### src/rtl/dsp_muladd_pkg.sv
// Shared constants for the multiply-add/sub pipeline: stage indices into the
// per-stage enable/reset vectors, control-word bit positions, and the a,b->z
// latency helper used by anything that has to skew stimulus against the pipe.
package dsp_muladd_pkg;

   localparam int STG_IN   = 0;
   localparam int STG_C    = 1;
   localparam int STG_CTRL = 2;
   localparam int STG_CIN  = 3;
   localparam int STG_PIPE = 4;
   localparam int STG_OUT  = 5;
   localparam int N_STG    = 6;

   localparam int CTRL_LOADC  = 0;
   localparam int CTRL_ADDSUB = 1;
   localparam int CTRL_SIGNED = 2;
   localparam int CTRL_W      = 3;

   function automatic int lat(input int reg_in, input int reg_pipe, input int reg_out);
      return reg_in + reg_pipe + reg_out;
   endfunction

endpackage

### src/rtl/dsp_stage_reg.sv
// Optional pipeline register. With EN=0 it collapses to a wire and the
// enable/reset inputs are ignored; with EN=1 it is a flop with async reset,
// a synchronous reset that overrides the clock enable, and a clock enable.
module dsp_stage_reg #(
   parameter int W  = 1,
   parameter int EN = 1
) (
   input  logic         clk,
   input  logic         rst,
   input  logic         ce,
   input  logic         srst,
   input  logic [W-1:0] d,
   output logic [W-1:0] q
);

   generate
      if (EN != 0) begin : g_reg
         // stage register: async clear, sync clear beats enable
         always_ff @(posedge clk or posedge rst) begin
            if (rst)       q <= '0;
            else if (srst) q <= '0;
            else if (ce)   q <= d;
         end
      end else begin : g_wire
         logic unused_ctl;
         assign unused_ctl = &{1'b0, clk, rst, ce, srst};
         assign q = d;
      end
   endgenerate

endmodule

### src/rtl/dsp_muladdsub_pipe.sv
// Parametrised multiply-add/sub engine: z = (loadc ? c : z_fb) +/- a*b + cin.
// Six optional stage registers, accumulate through the OUT register, and a
// sticky overflow flag. Side stages (c, cin, ctrl) are not auto-aligned to
// the a,b path; the caller skews them.
module dsp_muladdsub_pipe
   import dsp_muladd_pkg::*;
#(
   parameter int A_W      = 18,
   parameter int B_W      = 18,
   parameter int C_W      = 54,
   parameter int Z_W      = 54,
   parameter int REG_IN   = 0,
   parameter int REG_C    = 0,
   parameter int REG_CTRL = 0,
   parameter int REG_CIN  = 1,
   parameter int REG_PIPE = 0,
   parameter int REG_OUT  = 0
) (
   input  logic           clk,
   input  logic           rst,
   input  logic           strobe,
   input  logic           ce_in,
   input  logic           srst_in,
   input  logic           ce_c,
   input  logic           srst_c,
   input  logic           ce_ctrl,
   input  logic           srst_ctrl,
   input  logic           ce_cin,
   input  logic           srst_cin,
   input  logic           ce_pipe,
   input  logic           srst_pipe,
   input  logic           ce_out,
   input  logic           srst_out,
   input  logic           is_signed,
   input  logic           addsub,
   input  logic           loadc,
   input  logic           cin,
   input  logic [A_W-1:0] a,
   input  logic [B_W-1:0] b,
   input  logic [C_W-1:0] c,
   output logic [Z_W-1:0] z,
   output logic           ovf
);

   localparam int P_W = A_W + B_W;
   // one guard bit beyond Z_W+1 keeps the overflow compare exact at the extreme corners
   localparam int S_W = Z_W + 2;

   logic [N_STG-1:0]  ce_v, srst_v;
   logic [P_W-1:0]    ab_q, a_x, b_x, prod, prod_q;
   logic [A_W-1:0]    a_q;
   logic [B_W-1:0]    b_q;
   logic [C_W-1:0]    c_q;
   logic [CTRL_W-1:0] ctrl_d, ctrl_q;
   logic              cin_q, sgn, sub_q, loadc_q;
   logic [Z_W-1:0]    z_q, z_fb;
   logic [S_W-1:0]    p_x, c_x, zf_x, add_x, cin_x, sum;
   logic              ovf_now, ovf_upd;

   assign ce_v[STG_IN]     = ce_in   & strobe;
   assign ce_v[STG_C]      = ce_c    & strobe;
   assign ce_v[STG_CTRL]   = ce_ctrl & strobe;
   assign ce_v[STG_CIN]    = ce_cin  & strobe;
   assign ce_v[STG_PIPE]   = ce_pipe & strobe;
   assign ce_v[STG_OUT]    = ce_out  & strobe;
   assign srst_v[STG_IN]   = srst_in   & strobe;
   assign srst_v[STG_C]    = srst_c    & strobe;
   assign srst_v[STG_CTRL] = srst_ctrl & strobe;
   assign srst_v[STG_CIN]  = srst_cin  & strobe;
   assign srst_v[STG_PIPE] = srst_pipe & strobe;
   assign srst_v[STG_OUT]  = srst_out  & strobe;

   assign ctrl_d[CTRL_SIGNED] = is_signed;
   assign ctrl_d[CTRL_ADDSUB] = addsub;
   assign ctrl_d[CTRL_LOADC]  = loadc;

   dsp_stage_reg #(.W(P_W), .EN(REG_IN)) u_in (
      .clk(clk), .rst(rst), .ce(ce_v[STG_IN]), .srst(srst_v[STG_IN]), .d({a, b}), .q(ab_q));
   dsp_stage_reg #(.W(C_W), .EN(REG_C)) u_c (
      .clk(clk), .rst(rst), .ce(ce_v[STG_C]), .srst(srst_v[STG_C]), .d(c), .q(c_q));
   dsp_stage_reg #(.W(CTRL_W), .EN(REG_CTRL)) u_ctrl (
      .clk(clk), .rst(rst), .ce(ce_v[STG_CTRL]), .srst(srst_v[STG_CTRL]), .d(ctrl_d), .q(ctrl_q));
   dsp_stage_reg #(.W(1), .EN(REG_CIN)) u_cin (
      .clk(clk), .rst(rst), .ce(ce_v[STG_CIN]), .srst(srst_v[STG_CIN]), .d(cin), .q(cin_q));
   dsp_stage_reg #(.W(P_W), .EN(REG_PIPE)) u_pipe (
      .clk(clk), .rst(rst), .ce(ce_v[STG_PIPE]), .srst(srst_v[STG_PIPE]), .d(prod), .q(prod_q));
   dsp_stage_reg #(.W(Z_W), .EN(REG_OUT)) u_out (
      .clk(clk), .rst(rst), .ce(ce_v[STG_OUT]), .srst(srst_v[STG_OUT]), .d(sum[Z_W-1:0]), .q(z_q));

   assign a_q     = ab_q[P_W-1:B_W];
   assign b_q     = ab_q[B_W-1:0];
   assign sgn     = ctrl_q[CTRL_SIGNED];
   assign sub_q   = ctrl_q[CTRL_ADDSUB];
   assign loadc_q = ctrl_q[CTRL_LOADC];

   // full-width product; extending both operands to P_W makes one multiplier serve both modes
   always_comb begin
      a_x  = {{B_W{a_q[A_W-1] & sgn}}, a_q};
      b_x  = {{A_W{b_q[B_W-1] & sgn}}, b_q};
      prod = a_x * b_x;
   end

   // feedback only exists when the OUT register does; otherwise it would be a combinational loop
   generate
      if (REG_OUT != 0) begin : g_fb
         assign z_fb = z_q;
      end else begin : g_nofb
         assign z_fb = '0;
      end
   endgenerate

   // extend every operand, select the addend, then add or subtract the product plus carry-in
   always_comb begin
      p_x   = {{(S_W-P_W){prod_q[P_W-1] & sgn}}, prod_q};
      c_x   = {{(S_W-C_W){c_q[C_W-1] & sgn}}, c_q};
      zf_x  = {{(S_W-Z_W){z_fb[Z_W-1] & sgn}}, z_fb};
      cin_x = {{(S_W-1){1'b0}}, cin_q};
      add_x = loadc_q ? c_x : zf_x;
      sum   = sub_q ? (add_x - p_x + cin_x) : (add_x + p_x + cin_x);
   end

   // signed: top bits must all match the z sign bit; unsigned: nothing above bit Z_W-1
   always_comb begin
      ovf_now = 1'b0;
      if (sgn) ovf_now = !((&sum[S_W-1:Z_W-1]) || (~|sum[S_W-1:Z_W-1]));
      else     ovf_now = |sum[S_W-1:Z_W];
   end

   assign ovf_upd = (REG_OUT != 0) ? ce_v[STG_OUT] : 1'b1;

   // sticky overflow, cleared only by reset or the OUT-stage sync reset
   always_ff @(posedge clk or posedge rst) begin
      if (rst)                  ovf <= 1'b0;
      else if (srst_v[STG_OUT]) ovf <= 1'b0;
      else if (ovf_upd)         ovf <= ovf | ovf_now;
   end

   assign z = z_q;

   a_acc_needs_out: assert property (@(posedge clk) disable iff (rst) (REG_OUT != 0) || loadc_q);

endmodule

### config.mk
export PLATFORM = asap7
export DESIGN_NAME = dsp_muladdsub_pipe
export DESIGN_NICKNAME = d
export VERILOG_FILES = /design/src/rtl/dsp_muladd_pkg.sv /design/src/rtl/dsp_stage_reg.sv /design/src/rtl/dsp_muladdsub_pipe.sv
export SDC_FILE = /design/constraint.sdc
export NUM_CORES = 1
export LEC_CHECK = 0
export ABC_AREA = 1
export CAP_MARGIN = 20
export CORE_UTILIZATION = 60
export CORNER = WC
export CTS_BUF_LIST = BUFx16f_ASAP7_75t_R
export CTS_CLUSTER_SIZE = 16
export DETAILED_ROUTE_END_ITERATION = 16
export DONT_BUFFER_PORTS = 1
export PLACE_DENSITY = 0.77
export SYNTH_ARGS = -nofsm -noshare
export SYNTH_HDL_FRONTEND = slang
export SYNTH_SLANG_ARGS = --single-unit
### constraint.sdc
# times in ps, capacitances in fF
create_clock -name clk -period 4170 [get_ports clk]
set_input_delay 417 -clock clk [delete_from_list [all_inputs] [get_ports clk]]
set_output_delay 417 -clock clk [all_outputs]
set_load 10 [all_outputs]
==> run_results.csv, run 1 <==
group,metric,value,unit
logic_synthesis,synth_warnings,1,
layout,area_growth,-1.382,%
sta,setup-tns-final,0,ps
grt,grt_pass1_vias,22830,
logic_synthesis,synthCells,3467,
routing,wl_m2,2225,µm
place,dpl_cell_area,334.2,µm²
worst_setup_path,critPathKind,"input port to output port",
floorplanning,dieHeight,25.80,µm
floorplanning,die_area,665.6,µm²
worst_setup_path,crit_slowest_cell,"FAx1",
routing,m4_length,802,µm
worst_setup_path,r2r-start,"u_cin.q",
logic_synthesis,synth_cell_types,43,
sta,hold_violations,0,
clock_tree,numCtsBuffers,3,
layout,drive_gt1_share,26.51,%
clock_tree,htree_levels,1,
sta,fmax,363.4,MHz
logic_synthesis,synth_common_cells,"INVx1 (889), AND2x2 (483), FAx1 (321), NAND2x1 (244), NOR2x1 (224)",
worst_setup_path,endpoint_kind,"output port",
logic_synthesis,ys_seq_area_share,0.2231,%
clock_tree,cts_sinks,2,
place,dpl.hpwl,5715,µm
routing,m3_length,3232,µm
logic_synthesis,async_flop_share,100.0,%
min_path,min-delay-start,"u_cin.q",
sta,worstMarginPinSlew,231.1,ps
routing,vias_per_cell,6.935,
grt,grt_max_degree,64,
worst_setup_path,arrival,2335,ps
min_path,whs_endpoint,"u_cin.q",
layout,fillers,3280,
min_path,whs_path_depth,2,
floorplanning,core,558.1,µm²
routing,drtIter0Drc,464,
logic_synthesis,synth_area_leader_cell,"FAx1",
grt,grt_pass1_wl,10750,µm
clock_tree,root_buffer,"BUFx16f",
logic_synthesis,synthTopCellsByArea,"FAx1 (19%), AND2x2 (12%), INVx1 (11%)",
clock_tree,cts-resized-gates,0,
clock_tree,clock_latency,46,ps
sta,rsz0062_at_grt,"false",
routing,drc,0,
sta,setup_viol,0,
routing,wl_per_cell,1.831,µm
worst_setup_path,start_kind,"input port",
logic_synthesis,synth.avg_cell_area,0.09802,µm²
worst_setup_path,critPathMaxStageDelay,106,ps
logic_synthesis,netlist_area,339.8,µm²
grt,grt_overflow,0,
place,globalplace.congestion,0.6128,
layout,final_area,335.2,µm²
layout,antenna_cells,0,
sta,finClkSkew,0.8259,ps
worst_setup_path,reg2reg_setup_slack,2963,ps
clock_tree,clock_path_buffers,2,
sta,min_period_over_period,65.99,%
floorplanning,die_x,25.80,µm
logic_synthesis,yosysMostFrequentCell,"INVx1",
clock_tree,clkSlewWorstSetupHoldPaths,9,ps
clock_tree,cts_tree,"done",
logic_synthesis,synth_seq_cells,2,
place,portBuffers,0,
worst_setup_path,crit_top_cell,"INVx1",
floorplanning,rows,87,
logic_synthesis,ys.flop_type,"DFFASRHQNx1",
sta,slew_viol_final,0,
sta,slew_headroom,27.78,%
sta,fin_crit,2752,ps
clock_tree,cts_hold_buf,0,
grt,grtUsageTotal,11.86,%
worst_setup_path,rr_worst_depth,32,
outcome,status,"finished, final reports clean",
floorplanning,start_util,60.89,%
min_path,hp-class,"register to register",
layout,nets,3763,
worst_setup_path,r2r-end,"ovf",
flow_run,maxCapViolations,0,
logic_synthesis,yosysTopAreaCellShare,19.28,%
routing,vias,24310,
floorplanning,ios,164,
worst_setup_path,critPathMaxFanout,44,
routing,dr.pass1.iters,4,
worst_setup_path,critPathRequiredTime,3753,ps
routing,ant_nets,0,
routing,wl,6417,µm
clock_tree,postCtsSetupRepairBufs,0,
## placed cells by master, fill, tap and decap left out, drive strengths merged
cell	synthesis	layout
AND2	490	490
AND3	88	88
AND4	2	2
AO21	199	199
AO22	9	9
AO221	1	1
AO32	33	33
AOI21	188	188
AOI211	2	2
AOI22	5	5
AOI221	3	3
BUF	144	7
DFFASRHQN	2	2
FA	321	321
INV	897	897
MAJ	16	16
NAND2	262	262
NAND3	28	28
NOR2	231	231
NOR3	23	23
OA21	58	58
OA211	7	7
OA22	1	1
OA31	1	1
OAI21	162	162
OAI22	7	7
OR2	15	15
OR3	16	16
TIEHI	1	2
XNOR2	31	31
XOR2	224	224
## worst max-delay path, delay by kind of cell
| family | cells | cell delay (ps) |
|---|---|---|
| adders and majority gates | 5 | 394 |
| xor gates and xnor gates | 2 | 121 |
| AOI/OAI and AO/OA | 12 | 518 |
| buffers and inverters | 8 | 367 |
| and+or+nand+nor | 13 | 497 |
## registers in the layout (all words and copies together), names as in the netlist
signal,count
ovf,1
u_cin.q,1
## how the worst max path moves through the flow
stage,startpoint,to,cells after the start
floorplan,is_signed,z[52],42
global placement,is_signed,z[51],40
detailed placement,is_signed,z[51],40
CTS,is_signed,z[51],40
global route,is_signed,z[51],40
finish,is_signed,z[51],40
## per-stage QoR
step,instances,setup WS (ps),hold WS (ps),utilization [%]
floorplan,3468,1562,127.1,-
global placement,3502,1432,159.8,59.88
detailed placement,3502,1420,156.9,59.88
CTS,3505,1421,159.2,60.05
global route,3505,1320,164.9,60.05
finish,3505,1418,157.1,60.05
## logic make-up (layout without fill, tap and decap cells)
kind of cell    after synthesis  in the layout  share of synthesized area [%]
fa+ha+maj                   337            337                          19.90
xor+xnor                    255            255                          12.05
flops                         2              2                         0.2231
compound gates              676            676                          21.55
buf+inv                    1041            904                          14.85
other cells                   1              2                        0.01287
simple gates               1155           1155                          31.42
## final cells by class
cell class | instances | area (µm²) | area share (%)
Tap cell | 174 | 5.074 | 1.514
Clock buffer | 3 | 0.9623 | 0.2871
Multi-Input combinational cell | 2423 | 288.6 | 86.10
Inverter | 897 | 39.38 | 11.75
Timing Repair Buffer | 4 | 0.3208 | 0.09571
Tie cell | 2 | 0.08748 | 0.02610
Sequential cell | 2 | 0.7582 | 0.2262
## routing by layer
metal	part of all wire [%]	global-route usage, %	vias to the layer above
M6	0	0	0
M1	-	-	9404
M7	0	0	-
M3	50	25.16	1378
M4	12	3.107	123
M5	2.4	1.491	2
M2	35	27.52	13400
Power of run 1 is left out: the tool's default activity adds up to more than one toggle a clock period on the data nets, which glitch-free logic cannot reach.
==> run 2, diff against run 1 <==
==> constraint.sdc (replaced) <==
# times in ps, capacitances in fF
create_clock -name clk -period 2670 [get_ports clk]
set_input_delay 267 -clock clk [delete_from_list [all_inputs] [get_ports clk]]
set_output_delay 267 -clock clk [all_outputs]
set_load 10 [all_outputs]
==> run 2 against run 1 <==
Count of clock-buffer cells in the layout is the same. Critical path depth shrank 3. Die area is the same. Hold slack gained 8.0 ps. Wire length grew 0.70%. Sequential share of layout area is essentially flat. Core utilization is essentially flat. Register-to-register slack lost 1500 ps. Sequential cell count is the same. Non-clock buffer count grew 1. Clock skew shrank 0.23 ps. Global-route usage grew 0.12 points.
==> run_results.csv, run 2 (synthesis gave the netlist of run 1 again) <==
group,metric,value,unit
layout,nets,3764,
layout,reg.largest.list,"ovf: 1 flops, u_cin.q: 1 flops",
floorplanning,core,558.1,µm²
floorplanning,ios,164,
sta,slew_viol_final,0,
routing,vias,24270,
sta,min_period_over_period,91.13,%
routing,vias_per_cell,6.922,
clock_tree,clock_latency,46,ps
worst_setup_path,rr_worst_depth,32,
floorplanning,die_area,665.6,µm²
routing,drtIter0Drc,494,
floorplanning,die_x,25.80,µm
sta,finClkSkew,0.5962,ps
layout,fin_cells,3506,
grt,grt_pass1_wl,10850,µm
clock_tree,postCtsSetupRepairBufs,0,
worst_setup_path,path_buf_inv,7,
clock_tree,cts_tree,"done",
worst_setup_path,critPathTopFamily,"compound AO/OA/AOI/OAI gates",
min_path,whs_path_depth,3,
layout,final_common_cell,"INVx1",
sta,hold_violations,0,
floorplanning,start_util,60.89,%
grt,grtUsageTotal,11.98,%
place,pre_cts_ws,246.9,ps
floorplanning,dieHeight,25.80,µm
outcome,status,"finished, final reports clean",
sta,setup_viol,0,
routing,ant_nets,0,
worst_setup_path,endpoint_kind,"output port",
grt,grt_overflow,0,
place,placed_cells,3503,
routing,dr.pass1.iters,4,
clock_tree,htree_levels,1,
sta,fmax,411.0,MHz
routing,wl_per_cell,1.843,µm
sta,fin_crit,2433,ps
worst_setup_path,arrival,2166,ps
clock_tree,cts_hold_buf,0,
place,dpl.hpwl,5725,µm
layout,fillers,3261,
worst_setup_path,critPathMaxFanout,39,
place,portBuffers,0,
worst_setup_path,critPathKind,"input port to output port",
worst_setup_path,critPathMaxStageDelay,103,ps
clock_tree,numCtsBuffers,3,
grt,grt_max_degree,64,
layout,area_growth,-1.343,%
worst_setup_path,cp_num_cells,37,
worst_setup_path,start_kind,"input port",
clock_tree,cts_sinks,2,
routing,wl,6462,µm
layout,mostFrequentLayoutCells,"INVx1 (888), AND2x2 (483), FAx1 (321), NAND2x1 (244), NOR2x1 (224)",
sta,slew_headroom,30.47,%
sta,rsz0062_at_grt,"false",
sta,setup-tns-final,0,ps
grt,grt_pass1_vias,22920,
clock_tree,root_buffer,"BUFx16f",
layout,antenna_cells,0,
flow_run,maxCapViolations,0,
clock_tree,clock_path_buffers,2,
floorplanning,rows,87,
sta,worstMarginPinSlew,222.5,ps
routing,drc,0,
clock_tree,clkSlewWorstSetupHoldPaths,9,ps
sta,fin_ws,236.8,ps
worst_setup_path,critPathRequiredTime,2403,ps
place,globalplace.congestion,0.6056,
layout,drive_gt1_share,26.53,%
clock_tree,cts-resized-gates,0,
min_path,hp-class,"register to register",
worst_setup_path,crit_top_cell,"INVx1",
worst_setup_path,crit_slowest_cell,"FAx1",
==> run 2: layout make-up <==
| type | instances | area (µm²) | share of cell area [%] |
|---|---|---|---|
| timing repair buffer | 5 | 0.4520 | 0.1348 |
| tap | 174 | 5.074 | 1.513 |
| clock buffer | 3 | 0.9623 | 0.2870 |
| sequential | 2 | 0.7582 | 0.2261 |
| multi-input combinational | 2423 | 288.6 | 86.07 |
| inverter | 897 | 39.38 | 11.75 |
| tie | 2 | 0.08748 | 0.02609 |
==> run 2: path summary, 6_finish.rpt <==
| path | startpoint | to | slack, ps |
|---|---|---|---|
| worst min register to register | ovf | ovf | 165 |
| max in group asynchronous | rst | ovf | 2457 |
| worst max-delay path | is_signed | z[49] | 237 |
| worst min-delay path | ovf | ovf | 165 |
| worst max register to register | u_cin.q | ovf | 1445 |
| min in group asynchronous | rst | ovf | 200 |
==> run 2: worst register-to-register path, delay by kind of cell, from the launching register on <==
kind,cells,stage delay (ps)
AO/OA/AOI/OAI,13,394
adder cells (fa/ha/maj),7,292
AND/OR/NAND/NOR,6,199
flip-flops,1,110
buffers and inverters,6,196
==> run 2: metrics by stage <==
stage          hold slack [ps]  area, µm²  util, %
2_1_floorplan            127.1      339.9        -
3_3_place_gp             166.6      334.3    59.90
3_5_place_dp             166.8      334.3    59.90
4_1_cts                  167.1      335.3    60.07
5_1_grt                  173.9      335.3    60.07
6_report                 165.0      335.3    60.07
==> run 2: routing by layer <==
| layer | vias up | routed length [µm] | track usage, % |
|---|---|---|---|
| M1 | 9408 | - | - |
| M2 | 13380 | 2260 | 28.17 |
| M3 | 1355 | 3253 | 25.23 |
| M4 | 120 | 777 | 2.946 |
| M5 | 8 | 165 | 1.527 |
| M6 | 2 | 5 | 0 |
| M7 | - | 0 | 0 |
Power of run 2 is left out for the same reason.
==> run 3, diff against run 2 <==
--- a/config.mk
+++ b/config.mk
@@ -9,7 +9,6 @@
 export CAP_MARGIN = 20
 export CORE_UTILIZATION = 60
 export CORNER = WC
-export CTS_BUF_LIST = BUFx16f_ASAP7_75t_R
 export CTS_CLUSTER_SIZE = 16
 export DETAILED_ROUTE_END_ITERATION = 16
 export DONT_BUFFER_PORTS = 1
==> run 3 against run 2 <==
First-iteration DRC count fell by 0.61%. Critical endpoint unchanged. Critical path type unchanged. Global-route usage about the same. Sequential cell count is the same. Count of clock-buffer cells in the layout is the same. Design area down 0.13%. Hold slack gained 1.6 ps. Via count about the same.
==> run_results.csv, run 3 (synthesis gave the netlist of run 1 again) <==
group,metric,value,unit
floorplanning,dieHeight,25.80,µm
flow_run,maxCapViolations,0,
routing,vias_per_cell,6.919,
sta,finClkSkew,0.7005,ps
worst_setup_path,crit_slowest_cell,"FAx1",
floorplanning,ios,164,
layout,fillers,3261,
sta,setup-tns-final,0,ps
clock_tree,htree_levels,1,
sta,slew_viol_final,0,
layout,reg.largest.list,"ovf: 1 flops, u_cin.q: 1 flops",
grt,grt_pass1_vias,22920,
sta,fin_crit,2430,ps
clock_tree,cts_hold_buf,0,
sta,setup_viol,0,
worst_setup_path,critPathRequiredTime,2403,ps
worst_setup_path,start_kind,"input port",
layout,drive_gt1_share,26.53,%
clock_tree,clock_latency,57,ps
clock_tree,root_buffer,"BUFx8",
routing,drtIter0Drc,491,
clock_tree,postCtsSetupRepairBufs,0,
sta,slew_headroom,29.68,%
worst_setup_path,critPathKind,"input port to output port",
worst_setup_path,arrival,2163,ps
sta,hold_violations,0,
floorplanning,die_area,665.6,µm²
floorplanning,start_util,60.89,%
min_path,min-delay-start,"ovf",
layout,fin_util,59.99,%
grt,grt_pass1_wl,10850,µm
place,globalplace.congestion,0.6056,
outcome,status,"finished, final reports clean",
worst_setup_path,crit_top_cell,"INVx1",
floorplanning,rows,87,
clock_tree,cts-resized-gates,0,
floorplanning,core,558.1,µm²
clock_tree,clock_path_buffers,2,
routing,ant_nets,0,
clock_tree,clkSlewWorstSetupHoldPaths,12,ps
routing,wl,6472,µm
grt,grt_max_degree,64,
clock_tree,cts_sinks,2,
sta,rsz0062_at_grt,"false",
layout,register_area,0.7582,µm²
worst_setup_path,critPathMaxStageDelay,103,ps
min_path,whs_endpoint,"ovf",
place,pre_cts_ws,246.9,ps
routing,vias,24260,
routing,drc,0,
layout,mostFrequentLayoutCells,"INVx1 (888), AND2x2 (483), FAx1 (321), NAND2x1 (244), NOR2x1 (224)",
worst_setup_path,r2r-start,"u_cin.q",
sta,min_period_over_period,91.01,%
worst_setup_path,critPathMaxFanout,39,
worst_setup_path,reg2reg_setup_slack,1443,ps
routing,wl_per_cell,1.846,µm
layout,multiInputGateArea,288.6,µm²
worst_setup_path,rr_worst_depth,32,
layout,antenna_cells,0,
clock_tree,numCtsBuffers,3,
routing,dr.pass1.iters,4,
place,portBuffers,0,
layout,area_growth,-1.472,%
grt,grt_overflow,0,
sta,fin_ws,240.0,ps
worst_setup_path,endpoint_kind,"output port",
grt,grtUsageTotal,11.99,%
sta,worstMarginPinSlew,225.0,ps
min_path,hp-class,"register to register",
floorplanning,die_x,25.80,µm
layout,nets,3764,
min_path,whs_path_depth,3,
layout,final_common_cell,"INVx1",
worst_setup_path,r2r-end,"ovf",
sta,fmax,411.5,MHz
place,dpl.hpwl,5725,µm
clock_tree,cts_tree,"done",
[run 3: changes by cell type in the layout (fill, tap and decap cells not counted)]
cell	delta
BUFx16f	-3
BUFx8	+3
[run 3: worst max-delay path, delay by kind of cell]
family                   cells  cell delay, ps
AO/OA/AOI/OAI               11             512
adder cells (fa/ha/maj)      5             389
XOR/XNOR                     3             161
buffers and inverters        7             344
AND/OR/NAND/NOR             11             462
[run 3: stage by stage]
step	std cells	cell area (µm²)	hold WS (ps)
2_1_floorplan	3468	339.9	127.1
3_3_place_gp	3503	334.3	166.6
3_5_place_dp	3503	334.3	166.8
4_1_cts	3506	334.8	167.0
5_1_grt	3506	334.8	174.2
6_report	3506	334.8	166.6
[run 3: worst max-delay path by stage]
stage,startpoint,slack (ps),depth (start not counted),end
final,is_signed,240,37,z[49]
after global routing,is_signed,159,37,z[49]
after CTS,is_signed,244,36,z[49]
after detailed placement,is_signed,247,36,z[49]
after global placement,is_signed,257,36,z[49]
after floorplan,is_signed,362,42,z[52]
[run 3: final cells by class]
| class | instances | area share (%) |
|---|---|---|
| Inverter | 897 | 11.76 |
| Sequential cell | 2 | 0.2264 |
| Timing Repair Buffer | 5 | 0.1350 |
| Multi-Input combinational cell | 2423 | 86.18 |
| Clock buffer | 3 | 0.1568 |
| Tap cell | 174 | 1.515 |
| Tie cell | 2 | 0.02613 |
[run 3: layer usage]
layer  vias to the layer above  global-route usage, %  part of all wire [%]  routed length [µm]
M1                        9409                      -                     -                   -
M3                        1363                  25.24                    50                3257
M5                           6                  1.545                   2.5                 164
M7                           -                      0                     0                   0
M6                           2                      0                 0.046                   3
M2                       13360                  28.17                    35                2259
M4                         118                  2.946                    12                 786
Power of run 3 is left out for the same reason.
